`src/rtl/fetch_pkg.sv`:
```
// Shared types and constants for the instruction fetch stage.
package fetch_pkg;

   // Native word width of a queued entry (instruction and PC fields).
   localparam int unsigned FETCH_XLEN = 32;

   // Byte size of one instruction; PC stride between sequential fetches.
   localparam int unsigned INSTR_SIZE = 4;

   // Next-PC source select driven by the execute stage; 2'b11 is reserved.
   typedef enum logic [1:0] {
      PCSRC_SEQ  = 2'b00,
      PCSRC_BR   = 2'b01,
      PCSRC_JALR = 2'b10
   } pcsrc_e;

   // One prefetched instruction together with the PC it was fetched from.
   typedef struct packed {
      logic [FETCH_XLEN-1:0] instr;
      logic [FETCH_XLEN-1:0] pc;
   } fetch_entry_t;

   // A redirect is a taken branch or a jalr; anything else falls through.
   function automatic logic is_redirect(input logic [1:0] src);
      return (src == PCSRC_BR) || (src == PCSRC_JALR);
   endfunction

endpackage

```
`src/rtl/fetch_queue.sv`:
```
// Synchronous FIFO of fetched instructions sitting between memory and decode.
module fetch_queue
   import fetch_pkg::*;
#(
   parameter  int unsigned DEPTH = 4,
   localparam int unsigned PTR_W = $clog2(DEPTH),
   localparam int unsigned CNT_W = PTR_W + 1
) (
   input  logic             clk,
   input  logic             rst,
   input  logic             push,
   input  logic             pop,
   input  logic             clear,
   input  fetch_entry_t     din,
   output logic [CNT_W-1:0] count,
   output logic             empty,
   output logic             full,
   output fetch_entry_t     head
);

   fetch_entry_t     mem_q [DEPTH];
   fetch_entry_t     mem_d [DEPTH];
   logic [PTR_W-1:0] wr_ptr_q, wr_ptr_d;
   logic [PTR_W-1:0] rd_ptr_q, rd_ptr_d;
   logic [CNT_W-1:0] count_q, count_d;
   logic             do_push;
   logic             do_pop;

   assign count = count_q;
   assign empty = (count_q == '0);
   assign full  = (count_q == CNT_W'(DEPTH));
   assign head  = mem_q[rd_ptr_q];

   // Next-state: clear wins; otherwise a push into a full queue is only
   // accepted when a pop frees a slot in the same cycle.
   always_comb begin
      mem_d    = mem_q;
      wr_ptr_d = wr_ptr_q;
      rd_ptr_d = rd_ptr_q;
      count_d  = count_q;
      do_pop   = pop && !empty;
      do_push  = push && (!full || do_pop);
      if (clear) begin
         wr_ptr_d = '0;
         rd_ptr_d = '0;
         count_d  = '0;
      end else begin
         if (do_push) begin
            mem_d[wr_ptr_q] = din;
            wr_ptr_d        = wr_ptr_q + PTR_W'(1);
         end
         if (do_pop) begin
            rd_ptr_d = rd_ptr_q + PTR_W'(1);
         end
         count_d = count_q + CNT_W'(do_push) - CNT_W'(do_pop);
      end
   end

   // State registers; storage is zeroed on reset so the head reads 0.
   always_ff @(posedge clk) begin
      if (rst) begin
         for (int unsigned i = 0; i < DEPTH; i++) begin
            mem_q[i] <= '0;
         end
         wr_ptr_q <= '0;
         rd_ptr_q <= '0;
         count_q  <= '0;
      end else begin
         mem_q    <= mem_d;
         wr_ptr_q <= wr_ptr_d;
         rd_ptr_q <= rd_ptr_d;
         count_q  <= count_d;
      end
   end

endmodule

```
`src/rtl/fetch_prefetch.sv`:
```
// Instruction fetch stage: PC generation, redirect handling and prefetch queue
// decoupling a pipelined, handshaked instruction memory from decode.
module fetch_prefetch
   import fetch_pkg::*;
#(
   parameter int unsigned              DATA_WIDTH    = 32,
   parameter int unsigned              ADDRESS_WIDTH = 32,
   parameter int unsigned              QUEUE_DEPTH   = 4,
   parameter logic [ADDRESS_WIDTH-1:0] RESET_PC      = '0
) (
   input  logic                     clk,
   input  logic                     rst,
   input  logic [1:0]               PCSrc,
   input  logic [ADDRESS_WIDTH-1:0] PCE,
   input  logic [DATA_WIDTH-1:0]    ImmExt,
   input  logic [DATA_WIDTH-1:0]    ALUResult,
   input  logic                     stall,
   output logic                     imem_req,
   output logic [ADDRESS_WIDTH-1:0] imem_addr,
   input  logic                     imem_gnt,
   input  logic                     imem_rvalid,
   input  logic [DATA_WIDTH-1:0]    imem_rdata,
   output logic [DATA_WIDTH-1:0]    InstrD,
   output logic [ADDRESS_WIDTH-1:0] PCD,
   output logic [ADDRESS_WIDTH-1:0] PCPlus4D,
   output logic                     ValidD
);

   localparam int unsigned CNT_W = $clog2(QUEUE_DEPTH) + 1;
   localparam logic [ADDRESS_WIDTH-1:0] STEP = ADDRESS_WIDTH'(INSTR_SIZE);

   logic [ADDRESS_WIDTH-1:0] fetch_pc_q, fetch_pc_d;
   logic [ADDRESS_WIDTH-1:0] resp_pc_q, resp_pc_d;
   logic [CNT_W-1:0]         outstanding_q, outstanding_d;
   logic [CNT_W-1:0]         discard_q, discard_d;
   logic [ADDRESS_WIDTH-1:0] target;
   logic [CNT_W:0]           occupancy;
   logic                     redirect;
   logic                     req_fire;
   logic                     resp_fire;
   logic                     q_push;
   logic                     q_pop;
   logic                     q_empty;
   logic                     q_full;
   logic [CNT_W-1:0]         q_count;
   fetch_entry_t             q_din;
   fetch_entry_t             q_head;

   assign redirect  = is_redirect(PCSrc);
   // Responses with nothing outstanding (e.g. straggling across a reset) are ignored.
   assign resp_fire = imem_rvalid && (outstanding_q != '0);
   // Queued plus in-flight entries never exceed the queue size, so no overflow.
   assign occupancy = {1'b0, q_count} + {1'b0, outstanding_q};
   assign imem_req  = !rst && !redirect && (occupancy < (CNT_W+1)'(QUEUE_DEPTH));
   assign imem_addr = fetch_pc_q;
   assign req_fire  = imem_req && imem_gnt;
   assign q_push    = resp_fire && !redirect && (discard_q == '0);
   assign q_pop     = !q_empty && !stall;

   // Redirect target; bit0 of a jalr target and bits[1:0] of any target are forced low.
   always_comb begin
      target = '0;
      case (PCSrc)
         PCSRC_BR:   target = PCE + ADDRESS_WIDTH'(ImmExt);
         PCSRC_JALR: target = ADDRESS_WIDTH'(ALUResult);
         default:    target = '0;
      endcase
      target[1:0] = 2'b00;
   end

   // Entry written into the queue on an accepted response.
   always_comb begin
      q_din       = '0;
      q_din.instr = FETCH_XLEN'(imem_rdata);
      q_din.pc    = FETCH_XLEN'(resp_pc_q);
   end

   // Next PC / counter state; a redirect discards everything still in flight.
   always_comb begin
      fetch_pc_d    = fetch_pc_q;
      resp_pc_d     = resp_pc_q;
      outstanding_d = outstanding_q;
      discard_d     = discard_q;
      if (redirect) begin
         fetch_pc_d    = target;
         resp_pc_d     = target;
         // outstanding already includes any stale responses still pending.
         outstanding_d = outstanding_q - CNT_W'(resp_fire);
         discard_d     = outstanding_q - CNT_W'(resp_fire);
      end else begin
         if (req_fire) begin
            fetch_pc_d = fetch_pc_q + STEP;
         end
         outstanding_d = outstanding_q + CNT_W'(req_fire) - CNT_W'(resp_fire);
         if (resp_fire) begin
            if (discard_q != '0) begin
               discard_d = discard_q - CNT_W'(1);
            end else begin
               resp_pc_d = resp_pc_q + STEP;
            end
         end
      end
   end

   // PC and in-flight bookkeeping registers.
   always_ff @(posedge clk) begin
      if (rst) begin
         fetch_pc_q    <= RESET_PC;
         resp_pc_q     <= RESET_PC;
         outstanding_q <= '0;
         discard_q     <= '0;
      end else begin
         fetch_pc_q    <= fetch_pc_d;
         resp_pc_q     <= resp_pc_d;
         outstanding_q <= outstanding_d;
         discard_q     <= discard_d;
      end
   end

   // Guards the issue gate: an accepted response must always find a free slot.
   always_ff @(posedge clk) begin
      if (!rst) begin
         assert (!(q_push && q_full && !q_pop));
      end
   end

   fetch_queue #(
      .DEPTH (QUEUE_DEPTH)
   ) u_queue (
      .clk   (clk),
      .rst   (rst),
      .push  (q_push),
      .pop   (q_pop),
      .clear (redirect),
      .din   (q_din),
      .count (q_count),
      .empty (q_empty),
      .full  (q_full),
      .head  (q_head)
   );

   // Decode-facing outputs read zero whenever the head is not valid.
   assign ValidD   = !q_empty;
   assign InstrD   = ValidD ? DATA_WIDTH'(q_head.instr) : '0;
   assign PCD      = ValidD ? ADDRESS_WIDTH'(q_head.pc) : '0;
   assign PCPlus4D = ValidD ? ADDRESS_WIDTH'(q_head.pc) + STEP : '0;

endmodule
```
`config.mk`:
```
export PLATFORM = ihp-sg13g2
export DESIGN_NAME = fetch_prefetch
export DESIGN_NICKNAME = d
export VERILOG_FILES = /design/src/rtl/fetch_pkg.sv /design/src/rtl/fetch_queue.sv /design/src/rtl/fetch_prefetch.sv
export SDC_FILE = /design/constraint.sdc
export NUM_CORES = 1
export LEC_CHECK = 0
export BUFFER_PORTS_ARGS = -buffer_cell sg13g2_buf_2
export CAP_MARGIN = 20
export CORE_AREA = 24 24 457 287
export CTS_BUF_LIST = sg13g2_buf_8
export CTS_CLUSTER_DIAMETER = 80
export CTS_CLUSTER_SIZE = 6
export DETAILED_ROUTE_END_ITERATION = 7
export DIE_AREA = 0 0 481 311
export PLACE_DENSITY_LB_ADDON = 0.05
export REMOVE_ABC_BUFFERS = 1
export SLEW_MARGIN = 10
export SYNTH_ARGS = -nofsm -noshare
export SYNTH_HDL_FRONTEND = slang
export SYNTH_SLANG_ARGS = --single-unit
```
`constraint.sdc`:
```
create_clock -name clk -period 2.6 [get_ports clk]
set_input_delay 0 -clock clk [delete_from_list [all_inputs] [get_ports clk]]
set_output_delay 0 -clock clk [all_outputs]
set_load 0.05 [all_outputs]
```
==> run summary, run 1 <==
drt via density: 5.64
final slew viol count: 0
RePlAce Congestion: 0.485
Worst Path Max Fanout: 5
clk sink count: 321
most common flop cell mapped by yosys: dfrbpq_1
DIE WIDTH: 481 um
latest clock arrival within the worst-skew pair: 0.33 ns
grt ovf: 0
most instantiated cells after synthesis: nand2_1 (591), a21oi_1 (347), dfrbpq_1 (321)
Synth Area per Inst: 15.0 sq um
worst-path cell chain: buf_8 > mux4_1 > and3_1 > nand4_1 > buf_4 > nor2_2 > nand3_1 > nor4_2 > and4_1 > and3_2 > nand2_1 > xor2_1 > nor2_2 > buf_8
H-tree levels: 3
first-pass GRT wire length: 141000 um
IO Count: 265
max-fanout violation count: 0
Fin. Hold Viols: 0
post-synth top area cell: dfrbpq_1
max_cap viols: 0
post-route cell area: 42600 sq um
Filler Cells Inserted: 7198
Metal2 Wirelength: 48700 um
WP data arrival: 2.52 ns
post-route clock period utilization: 96.8%
synth top area cells: dfrbpq_1 (44%), nand2_1 (12%), a21oi_1 (8.8%)
Netlist cell types: 37
Top delay family on crit path: simple AND/OR/NAND/NOR gates
Netlist Area Pre-Place: 35700 sq um
cell internal pwr: 9.03 mW
drc violations: 0
CTS clk-pin slew, worst paths: 0.03 ns
WL Metal3: 45800 um
crit path buf inv count: 3
row cnt: 68
worst-case clock buffer depth: 3
cts bufs inserted: 64
Final nets: 3208
P per Cell Area: 263 nW/um^2
CTS tree: built
total vias in the final route: 17400
Fmax: 397 MHz
WL Metal4: 596 um
WL final: 95300 um
1st-pass router iterations: 5
Crit-path slowest cell: mux4_1
FF+latch count, synth: 321
Static Leak: 4440 nW
Sw Ratio: 19.3%
Placed Area: 40000 sq um
tap cells: 0
Initial Util: 32.1%
fraction of layout cells with a size suffix above 1: 12.9%
setup total negative slack: 0 ns
slowest stage delay, CP: 0.25 ns
Seq pwr share: 61.3%
Synth Instances: 2377
Crit. End Element: output port
Die Ht: 311 um
# setup viols final: 0
Switch Pwr: 2.16 mW
Util after Layout: 38.3%
sequential area share after synthesis: 44.0%
routed wire length per instance: 31.0 um
Setup WS pre-CTS: -0.0129 ns
top-count cell post-synth: nand2_1
setup ws final: 0.0824 ns
vias in the first global route: 18500
status: finished, final reports clean
remaining antenna violation count: 0
area growth from synthesis to layout: 19.3%
# port buffers: 256
Synthesis Warnings: 1
worst hold path type: primary input to flop
initial antenna violation count: 0
worst-margin pin slew: 0.563 ns
gr usage total: 8.12%
# diodes: 0
slew margin rel.: 77.6%
CORE AREA: 111000 sq um
RSZ-0062 raised after global routing: true
Hold Worst Slack: 0.0454 ns
post-DP HPWL: 75900 um
Peak VDD IR: 0.0122 V
WS Path Type: flop to output port
power share of the clock group: 29.4%
CP Launch Type: flop
Iter 0 DRT Violations: 822
worst path required time: 2.60 ns
Synth top area share: 44.0%
Max Clock Skew: 0.0120 ns
Die Area: 150000 sq um
CTS Root Cell: buf_8
post-layout minimum cycle time: 2.52 ns
Comb power frac: 9.3%
largest net degree at the start of global routing: 9
==> flip-flops by register name (all words and copies together) (netlist names) <==
name              cells
resp_pc_q            30
discard_q             3
outstanding_q         3
u_queue.rd_ptr_q      2
u_queue.mem_q       248
imem_addr            30
u_queue.wr_ptr_q      2
u_queue.count         3
==> cells by family (layout without fill, tap and decap cells) <==
kind of cell | Yosys count | after routing | synth area share (%)
AOI/OAI and AO/OA | 551 | 551 | 14.9
xor gates and xnor gates | 86 | 86 | 3.49
buffers and inverters | 354 | 728 | 8.27
DFF | 321 | 321 | 44.0
muxes | 68 | 68 | 6.91
other | 2 | 327 | 0.0406
and+or+nand+nor | 995 | 995 | 22.4
==> power groups by stage <==
stage / Combinational (mW) / Clock, mW / Sequential (mW)
finish: 1.04 / 3.29 / 6.87
global route: 1.16 / 3.57 / 6.88
floorplan: 0.513 / 0 / 6.96
CTS: 1.04 / 3.36 / 6.87
detailed placement: 0.985 / 0 / 6.94
global placement: 0.983 / 0 / 6.93
==> what timing repair did <==
action | CTS | global route
endpoints found under the hold margin | 161 | 0
resized for setup | 17 | 12
gates cloned | 0 | 0
endpoints found under the setup margin | 22 | 12
pin swaps | 5 | 8
hold buffers | 52 | 0
setup buffers | 11 | 7
==> worst paths after layout <==
kind	start	endpoint	slack, ns	cells past startpoint
worst min register to register	u_queue.mem_q[68]$_SDFFE_PP0P_	u_queue.mem_q[68]$_SDFFE_PP0P_	0.30	2
worst max register to register	resp_pc_q[4]$_SDFFE_PP0P_	resp_pc_q[29]$_SDFFE_PP0P_	0.22	11
worst max-delay path	u_queue.rd_ptr_q[0]$_SDFFE_PP0P_	PCPlus4D[25]	0.08	14
worst min-delay path	ALUResult[12]	resp_pc_q[12]$_SDFFE_PP0P_	0.05	4
==> through the flow <==
step | std cells | power, mW
3_3_place_gp | 2938 | 7.92
2_1_floorplan | 2419 | 7.48
4_1_cts | 3070 | 11.3
3_5_place_dp | 2938 | 7.92
6_report | 3076 | 11.2
5_1_grt | 3076 | 11.6
==> cell type report <==
| cell class | instances | area [sq um] | share of cell area [%] |
|---|---|---|---|
| multi-input cells | 1700 | 17100 | 40.0 |
| inverters | 71 | 386 | 0.906 |
| flip-flops and latches | 321 | 15700 | 36.9 |
| repair buffers | 588 | 5530 | 13.0 |
| tie cells | 327 | 2370 | 5.57 |
| clock inverters | 4 | 30.8 | 0.0723 |
| clock buffers | 65 | 1530 | 3.60 |
==> routing by layer <==
layer	vias to the layer above	share of wire, %	track usage [%]
Metal4	4	0.63	0
Metal1	9312	-	-
Metal5	-	0.15	0.0407
Metal3	108	48	14.6
Metal2	7933	51	18.1
==> worst min-delay path: stages <==
cell	delay, ns
buf_2	0.06
nand2_1	0.04
nor2b_1	0.14
a221oi_1	0.09
==> cells in the final DEF, fill, tap and decap left out, types with 52 or more instances in the layout <==
master / n
a21oi_1: 347
buf_1: 227
buf_2: 285
buf_8: 76
dfrbpq_1: 319
dlygate4sd3_1: 52
inv_1: 72
mux4_1: 62
nand2_1: 591
nor2_1: 105
nor2b_1: 84
o21ai_1: 124
tiehi: 321
xnor2_1: 59
Note: power is estimated with default switching activity, not from simulation.
==> run 2, diff against run 1 <==
--- a/config.mk
+++ b/config.mk
@@ -7,6 +7,8 @@
 export LEC_CHECK = 0
 export BUFFER_PORTS_ARGS = -buffer_cell sg13g2_buf_2
 export CAP_MARGIN = 20
+export CELL_PAD_IN_SITES_DETAIL_PLACEMENT = 0
+export CELL_PAD_IN_SITES_GLOBAL_PLACEMENT = 1
 export CORE_AREA = 24 24 457 287
 export CTS_BUF_LIST = sg13g2_buf_8
 export CTS_CLUSTER_DIAMETER = 80
==> run 2 against run 1 <==
The run now ends with setup timing unresolved. Non-clock buffer count is 3 higher. Clock skew is 0.00089 ns higher. Die area stayed put. Highest routed layer is now Metal4. Register-to-register slack worse by 0.02 ns. Sequential power hardly changed.
==> run summary, run 2 (synthesis results as in run 1) <==
CTS tree: built
WP data arrival: 2.61 ns (+0.09 ns)
grt ovf: 0 (unchanged)
drt via density: 5.67 (+0.50%)
Initial Util: 32.1% (unchanged)
Top delay family on crit path: buffers and inverters
# diodes: 0 (unchanged)
CP Launch Type: flop
setup ws final: -0.0146 ns (-0.0970 ns)
Fin. Hold Viols: 0 (unchanged)
WL final: 96700 um (+1.5%)
Die Area: 150000 sq um (unchanged)
worst r2r path cells: 11 (unchanged)
final slew viol count: 0 (unchanged)
Peak VDD IR: 0.0127 V (+4.0%)
setup total negative slack: -0.0146 ns (-0.0146 ns)
Max Clock Skew: 0.0129 ns (+0.000892 ns)
IO Count: 265 (unchanged)
Finished Layout Cells: 3076 (unchanged)
Worst Path Max Fanout: 4 (-1)
worst r2r dst: resp_pc_q[29]$_SDFFE_PP0P_
Critical Path Start: u_queue.rd_ptr_q[0]$_SDFFE_PP0P_
tap cells: 0 (unchanged)
worst reg2reg setup slack: 0.20 ns (-0.02 ns)
latest clock arrival within the worst-skew pair: 0.33 ns (about the same)
remaining antenna violation count: 0 (unchanged)
Crit-path slowest cell: mux4_1
Post-Place Cells: 2935 (-0.10%)
CORE AREA: 111000 sq um (unchanged)
H-tree levels: 3 (unchanged)
worst-path cell chain: buf_8 > mux4_1 > and3_2 > buf_1 > buf_1 > buf_1 > buf_1 > buf_1 > buf_1 > buf_1 > buf_1 > buf_1 > buf_1 > buf_1 > buf_1 > buf_1 > buf_1 > buf_1 > buf_1 > buf_1 > xnor2_1 > nor2_2 > buf_8
largest net degree at the start of global routing: 9 (unchanged)
most common cell after layout, fill and taps aside: nand2_1
DIE WIDTH: 481 um (unchanged)
WS Path Type: flop to output port
largest register by flop count: u_queue.mem_q
RePlAce Congestion: 0.473 (-2.5%)
post-layout minimum cycle time: 2.61 ns (+0.0970 ns)
post-DP HPWL: 77600 um (+2.2%)
# port buffers: 256 (unchanged)
first-pass GRT wire length: 142000 um (+0.96%)
worst path required time: 2.60 ns (about the same)
Final Power: 11.2 mW (about the same)
row cnt: 68 (unchanged)
clk sink count: 321 (unchanged)
cts bufs inserted: 63 (-1.6%)
max_cap viols: 0 (unchanged)
commonest non-fill, non-tap cells in the layout: nand2_1 (590), a21oi_1 (347), tiehi (321)
Levels on crit path: 23 (+9)
drc violations: 0 (unchanged)
Die Ht: 311 um (unchanged)
Crit. End Element: output port
CTS clk-pin slew, worst paths: 0.03 ns (about the same)
slew margin rel.: 71.8% (-5.7 points)
routed wire length per instance: 31.4 um (+1.5%)
1st-pass router iterations: 4 (-1)
worst-margin pin slew: 0.707 ns (+0.144 ns)
cell mode on critical path: buf_1
post-route clock period utilization: 101% (+3.7 points)
slowest stage delay, CP: 0.23 ns (-0.02 ns)
Setup WS pre-CTS: 0.0590 ns (+0.0719 ns)
Final nets: 3210 (+0.062%)
initial antenna violation count: 0 (unchanged)
Fmax: 382 MHz (-3.7%)
crit path buf inv count: 19 (+16)
status: complete, but fails checks
failing checks: setup timing
fraction of layout cells with a size suffix above 1: 13.0% (+0.13 points)
P per Cell Area: 262 nW/um^2 (-0.12%)
Iter 0 DRT Violations: 768 (-6.6%)
reg2reg start: resp_pc_q[5]$_SDFFE_PP0P_
vias in the first global route: 18400 (-0.38%)
total vias in the final route: 17400 (+0.50%)
worst hold path type: primary input to flop
area growth from synthesis to layout: 19.4%
CP Capture Point: PCPlus4D[5]
# setup viols final: 1 (+1)
Static Leak: 4420 nW (-0.41%)
max-fanout violation count: 0 (unchanged)
RSZ-0062 raised after global routing: true
CTS Root Cell: buf_8
gr usage total: 8.21% (+0.087 points)
worst-case clock buffer depth: 3 (unchanged)
max reg flops: 248 (unchanged)
==> run 2: cell count changes in the layout (fill, tap and decap cells not counted), sizes merged <==
cell         change
dlygate4sd3      -4
buf              +8
inv              -4
==> run 2: per-stage QoR <==
stage               cell area, sq um  hold WS, ns  utilization [%]
global route                   42700      0.00926             38.4
global placement               39900        0.196             35.9
floorplan                      35500       0.0527                -
detailed placement             39900        0.199             35.9
CTS                            42400      0.00345             38.1
finish                         42700       0.0475             38.4
==> run 2: worst min-delay path: stages <==
cell and delay (ns):
buf_2 0.06, a22oi_1 0.15, a221oi_1 0.12
==> run 2: timing repair <==
action | in CTS | in global routing
endpoints found under the setup margin | 10 | 16
hold endpoints to repair | 158 | 0
setup buffers | 5 | 23
hold buffers | 48 | 0
pin swaps | 5 | 7
resized for setup | 16 | 23
==> run 2: final cells by class <==
class                      instances  area [sq um]
fill                            7275         68600
multi-input combinational       1700         17100
sequential                       321         15700
timing repair buffer             591          5560
tie                              327          2370
clock buffer                      66          1560
inverter                          71           386
==> run 2: report_power, final <==
part	internal, mW	switching [mW]
registers	6.80	0.0686
logic	0.384	0.658
clock network	1.86	1.42
total	9.05	2.14
==> run 2: how the worst min path moves through the flow <==
| stage | slack [ns] | startpoint | end | cells past startpoint |
|---|---|---|---|---|
| final | 0.05 | ALUResult[14] | imem_addr[14]$_SDFFE_PP0P_ | 3 |
| after global routing | 0.009 | ALUResult[14] | imem_addr[14]$_SDFFE_PP0P_ | 3 |
| after floorplan | 0.05 | rst | discard_q[2]$_SDFFE_PP0P_ | 1 |
| after CTS | 0.003 | ALUResult[19] | resp_pc_q[19]$_SDFFE_PP0P_ | 4 |
| after global placement | 0.20 | imem_rdata[30] | u_queue.mem_q[126]$_SDFFE_PP0P_ | 3 |
| after detailed placement | 0.20 | imem_rdata[23] | u_queue.mem_q[55]$_SDFFE_PP0P_ | 3 |
==> run 2: layer usage <==
layer   share of wire, %  global-route usage [%]  wire length, um  vias up
Metal1                 -                       -                -     9316
Metal2                50                    18.1            48700     7991
Metal3                49                    15.0            47400      136
Metal4              0.64                       0              623        0
Metal5                 0                       0                0        -
==> run 3, diff against run 2 <==
--- a/config.mk
+++ b/config.mk
@@ -15,6 +15,7 @@
 export CTS_CLUSTER_SIZE = 6
 export DETAILED_ROUTE_END_ITERATION = 7
 export DIE_AREA = 0 0 481 311
+export MAX_ROUTING_LAYER = Metal4
 export PLACE_DENSITY_LB_ADDON = 0.05
 export REMOVE_ABC_BUFFERS = 1
 export SLEW_MARGIN = 10
==> run 3 against run 2 <==
The flow now finishes without violations. Utilization is the same. Global-route usage grew 3.1 points. Clock skew grew 0.0014 ns. Sequential share of layout area is the same. Sequential power is essentially flat. First-iteration DRC count shrank 1.6%. Sequential cell count is the same. Final area is the same. Clock power is essentially flat. Routed wire length is essentially flat. Cell count is the same. Count of clock-buffer cells in the layout is the same. Largest power group unchanged.
==> run summary, run 3 (synthesis results as in run 1) <==
Worst Path Max Fanout: 4 (unchanged)
slew margin rel.: 70.6% (-1.2 points)
largest register by flop count: u_queue.mem_q
Comb power frac: 9.3% (about the same)
Die Ht: 311 um (unchanged)
hold depth: 3 (unchanged)
drt via density: 5.68 (+0.11%)
Iter 0 DRT Violations: 756 (-1.6%)
RSZ-0062 raised after global routing: true
cell internal pwr: 9.05 mW (about the same)
post-route clock period utilization: 99.8% (-0.73 points)
# setup viols final: 0 (-1)
commonest non-fill, non-tap cells in the layout: nand2_1 (590), a21oi_1 (347), tiehi (321)
worst-margin pin slew: 0.737 ns (+0.0306 ns)
CTS tree: built
Peak VDD IR: 0.0129 V (+1.0%)
area growth from synthesis to layout: 19.4% (unchanged)
WS Path Type: flop to output port
HP Start: ALUResult[14]
post-DP HPWL: 77600 um (unchanged)
WL final: 96700 um (about the same)
sequential cell area: 15700 sq um (unchanged)
worst-case clock buffer depth: 3 (unchanged)
Finished Layout Cells: 3076 (unchanged)
Seq pwr share: 61.4% (about the same)
gr usage total: 11.3% (+3.1 points)
CTS Root Cell: buf_8
Fmax: 385 MHz (+0.73%)
drc violations: 0 (unchanged)
worst hold path type: primary input to flop
worst r2r dst: resp_pc_q[29]$_SDFFE_PP0P_
clk sink count: 321 (unchanged)
final slew viol count: 0 (unchanged)
worst reg2reg setup slack: 0.25 ns (+0.05 ns)
CTS clk-pin slew, worst paths: 0.03 ns (about the same)
total vias in the final route: 17500 (+0.11%)
max reg flops: 248 (unchanged)
worst r2r path cells: 11 (unchanged)
IO Count: 265 (unchanged)
remaining antenna violation count: 0 (unchanged)
first-pass GRT wire length: 142000 um (about the same)
H-tree levels: 3 (unchanged)
Final nets: 3210 (unchanged)
power share of the clock group: 29.3% (about the same)
Hold EP: imem_addr[14]$_SDFFE_PP0P_
Filler Cells Inserted: 7275 (unchanged)
DIE WIDTH: 481 um (unchanged)
# diodes: 0 (unchanged)
cts bufs inserted: 63 (unchanged)
RePlAce Congestion: 0.580 (+23%)
largest net degree at the start of global routing: 9 (unchanged)
initial antenna violation count: 0 (unchanged)
Sw Ratio: 19.1% (-0.063 points)
post-layout minimum cycle time: 2.60 ns (-0.0191 ns)
routed wire length per instance: 31.4 um (about the same)
grt ovf: 0 (unchanged)
CP Launch Type: flop
most common cell after layout, fill and taps aside: nand2_1
area of the multi-input gates: 17100 sq um (unchanged)
P per Cell Area: 262 nW/um^2 (about the same)
latest clock arrival within the worst-skew pair: 0.33 ns (about the same)
max_cap viols: 0 (unchanged)
Crit. End Element: output port
max-fanout violation count: 0 (unchanged)
reg2reg start: resp_pc_q[4]$_SDFFE_PP0P_
# port buffers: 256 (unchanged)
WP data arrival: 2.60 ns (about the same)
status: finished, final reports clean
fraction of layout cells with a size suffix above 1: 13.0% (unchanged)
Post-Place Cells: 2935 (unchanged)
Util after Layout: 38.4% (unchanged)
Final Power: 11.2 mW (about the same)
setup total negative slack: 0 ns (+0.0146 ns)
Static Leak: 4420 nW (unchanged)
vias in the first global route: 18600 (+0.69%)
1st-pass router iterations: 4 (unchanged)
Die Area: 150000 sq um (unchanged)
worst path required time: 2.60 ns (about the same)
Switch Pwr: 2.14 mW (-0.41%)
row cnt: 68 (unchanged)
Fin. Hold Viols: 0 (unchanged)
Hold Worst Slack: 0.0489 ns (+0.00138 ns)
Initial Util: 32.1% (unchanged)
CORE AREA: 111000 sq um (unchanged)
tap cells: 0 (unchanged)
Max Clock Skew: 0.0142 ns (+0.00138 ns)
## run 3: cell counts in the layout (fill, tap and decap cells not counted)
No cell type changed its count.
## run 3: worst max-delay path: stages, from the launching register on
cell and delay [ns]:
dfrbpq_2 0.20, buf_8 0.09, mux4_1 0.22, and3_2 0.20, buf_1 0.09, buf_1 0.06
buf_1 0.06, buf_1 0.06, buf_1 0.07, buf_1 0.06, buf_1 0.07, buf_1 0.07
buf_1 0.08, buf_1 0.07, buf_1 0.07, buf_1 0.08, buf_1 0.07, buf_1 0.07
buf_1 0.07, buf_1 0.07, buf_1 0.07, xnor2_1 0.19, nor2_2 0.09, buf_8 0.10
## run 3: layer usage
metal / global-route usage (%) / routed length (um)
Metal4: 0 / 722
Metal3: 14.9 / 47300
Metal2: 18.1 / 48700
Metal5: - / 0
## run 3: cell type report
type,instances,share of cell area [%]
Inverter,71,0.905
Multi-Input combinational cell,1700,40.0
Sequential cell,321,36.8
Clock buffer,66,3.65
Tie cell,327,5.56
Timing Repair Buffer,591,13.0
## run 3: power groups by stage
stage	logic [mW]	registers, mW	clock network (mW)
5_1_grt	1.16	6.88	3.57
3_3_place_gp	0.984	6.94	0
2_1_floorplan	0.513	6.96	0
4_1_cts	1.04	6.87	3.36
3_5_place_dp	0.987	6.94	0
6_report	1.04	6.87	3.28
## run 3: metrics by stage
step / instance area [sq um] / worst slack, ns
global placement: 39900 / 0.0412
global route: 42700 / -0.166
finish: 42700 / 0.00448
CTS: 42400 / -0.00233
floorplan: 35500 / -1.57
detailed placement: 39900 / 0.0590
## run 3: repair_timing
item | CTS | global route
setup buffers | 5 | 23
pin swaps | 5 | 7
hold endpoints to repair | 158 | 0
resized for setup | 16 | 23
hold buffers | 48 | 0
setup endpoints to repair | 10 | 17
## run 3: how the worst max path moves through the flow
stage	end	depth (start not counted)	slack, ns	startpoint
2_1_floorplan	PCPlus4D[26]	11	-1.57	u_queue.rd_ptr_q[0]$_SDFFE_PP0P_
3_3_place_gp	PCPlus4D[25]	13	0.04	u_queue.rd_ptr_q[0]$_SDFFE_PP0P_
3_5_place_dp	PCPlus4D[27]	13	0.06	u_queue.rd_ptr_q[0]$_SDFFE_PP0P_
4_1_cts	PCPlus4D[27]	15	-0.002	u_queue.rd_ptr_q[0]$_SDFFE_PP0P_
5_1_grt	PCPlus4D[5]	23	-0.17	u_queue.rd_ptr_q[0]$_SDFFE_PP0P_
6_report	PCPlus4D[5]	23	0.004	u_queue.rd_ptr_q[0]$_SDFFE_PP0P_
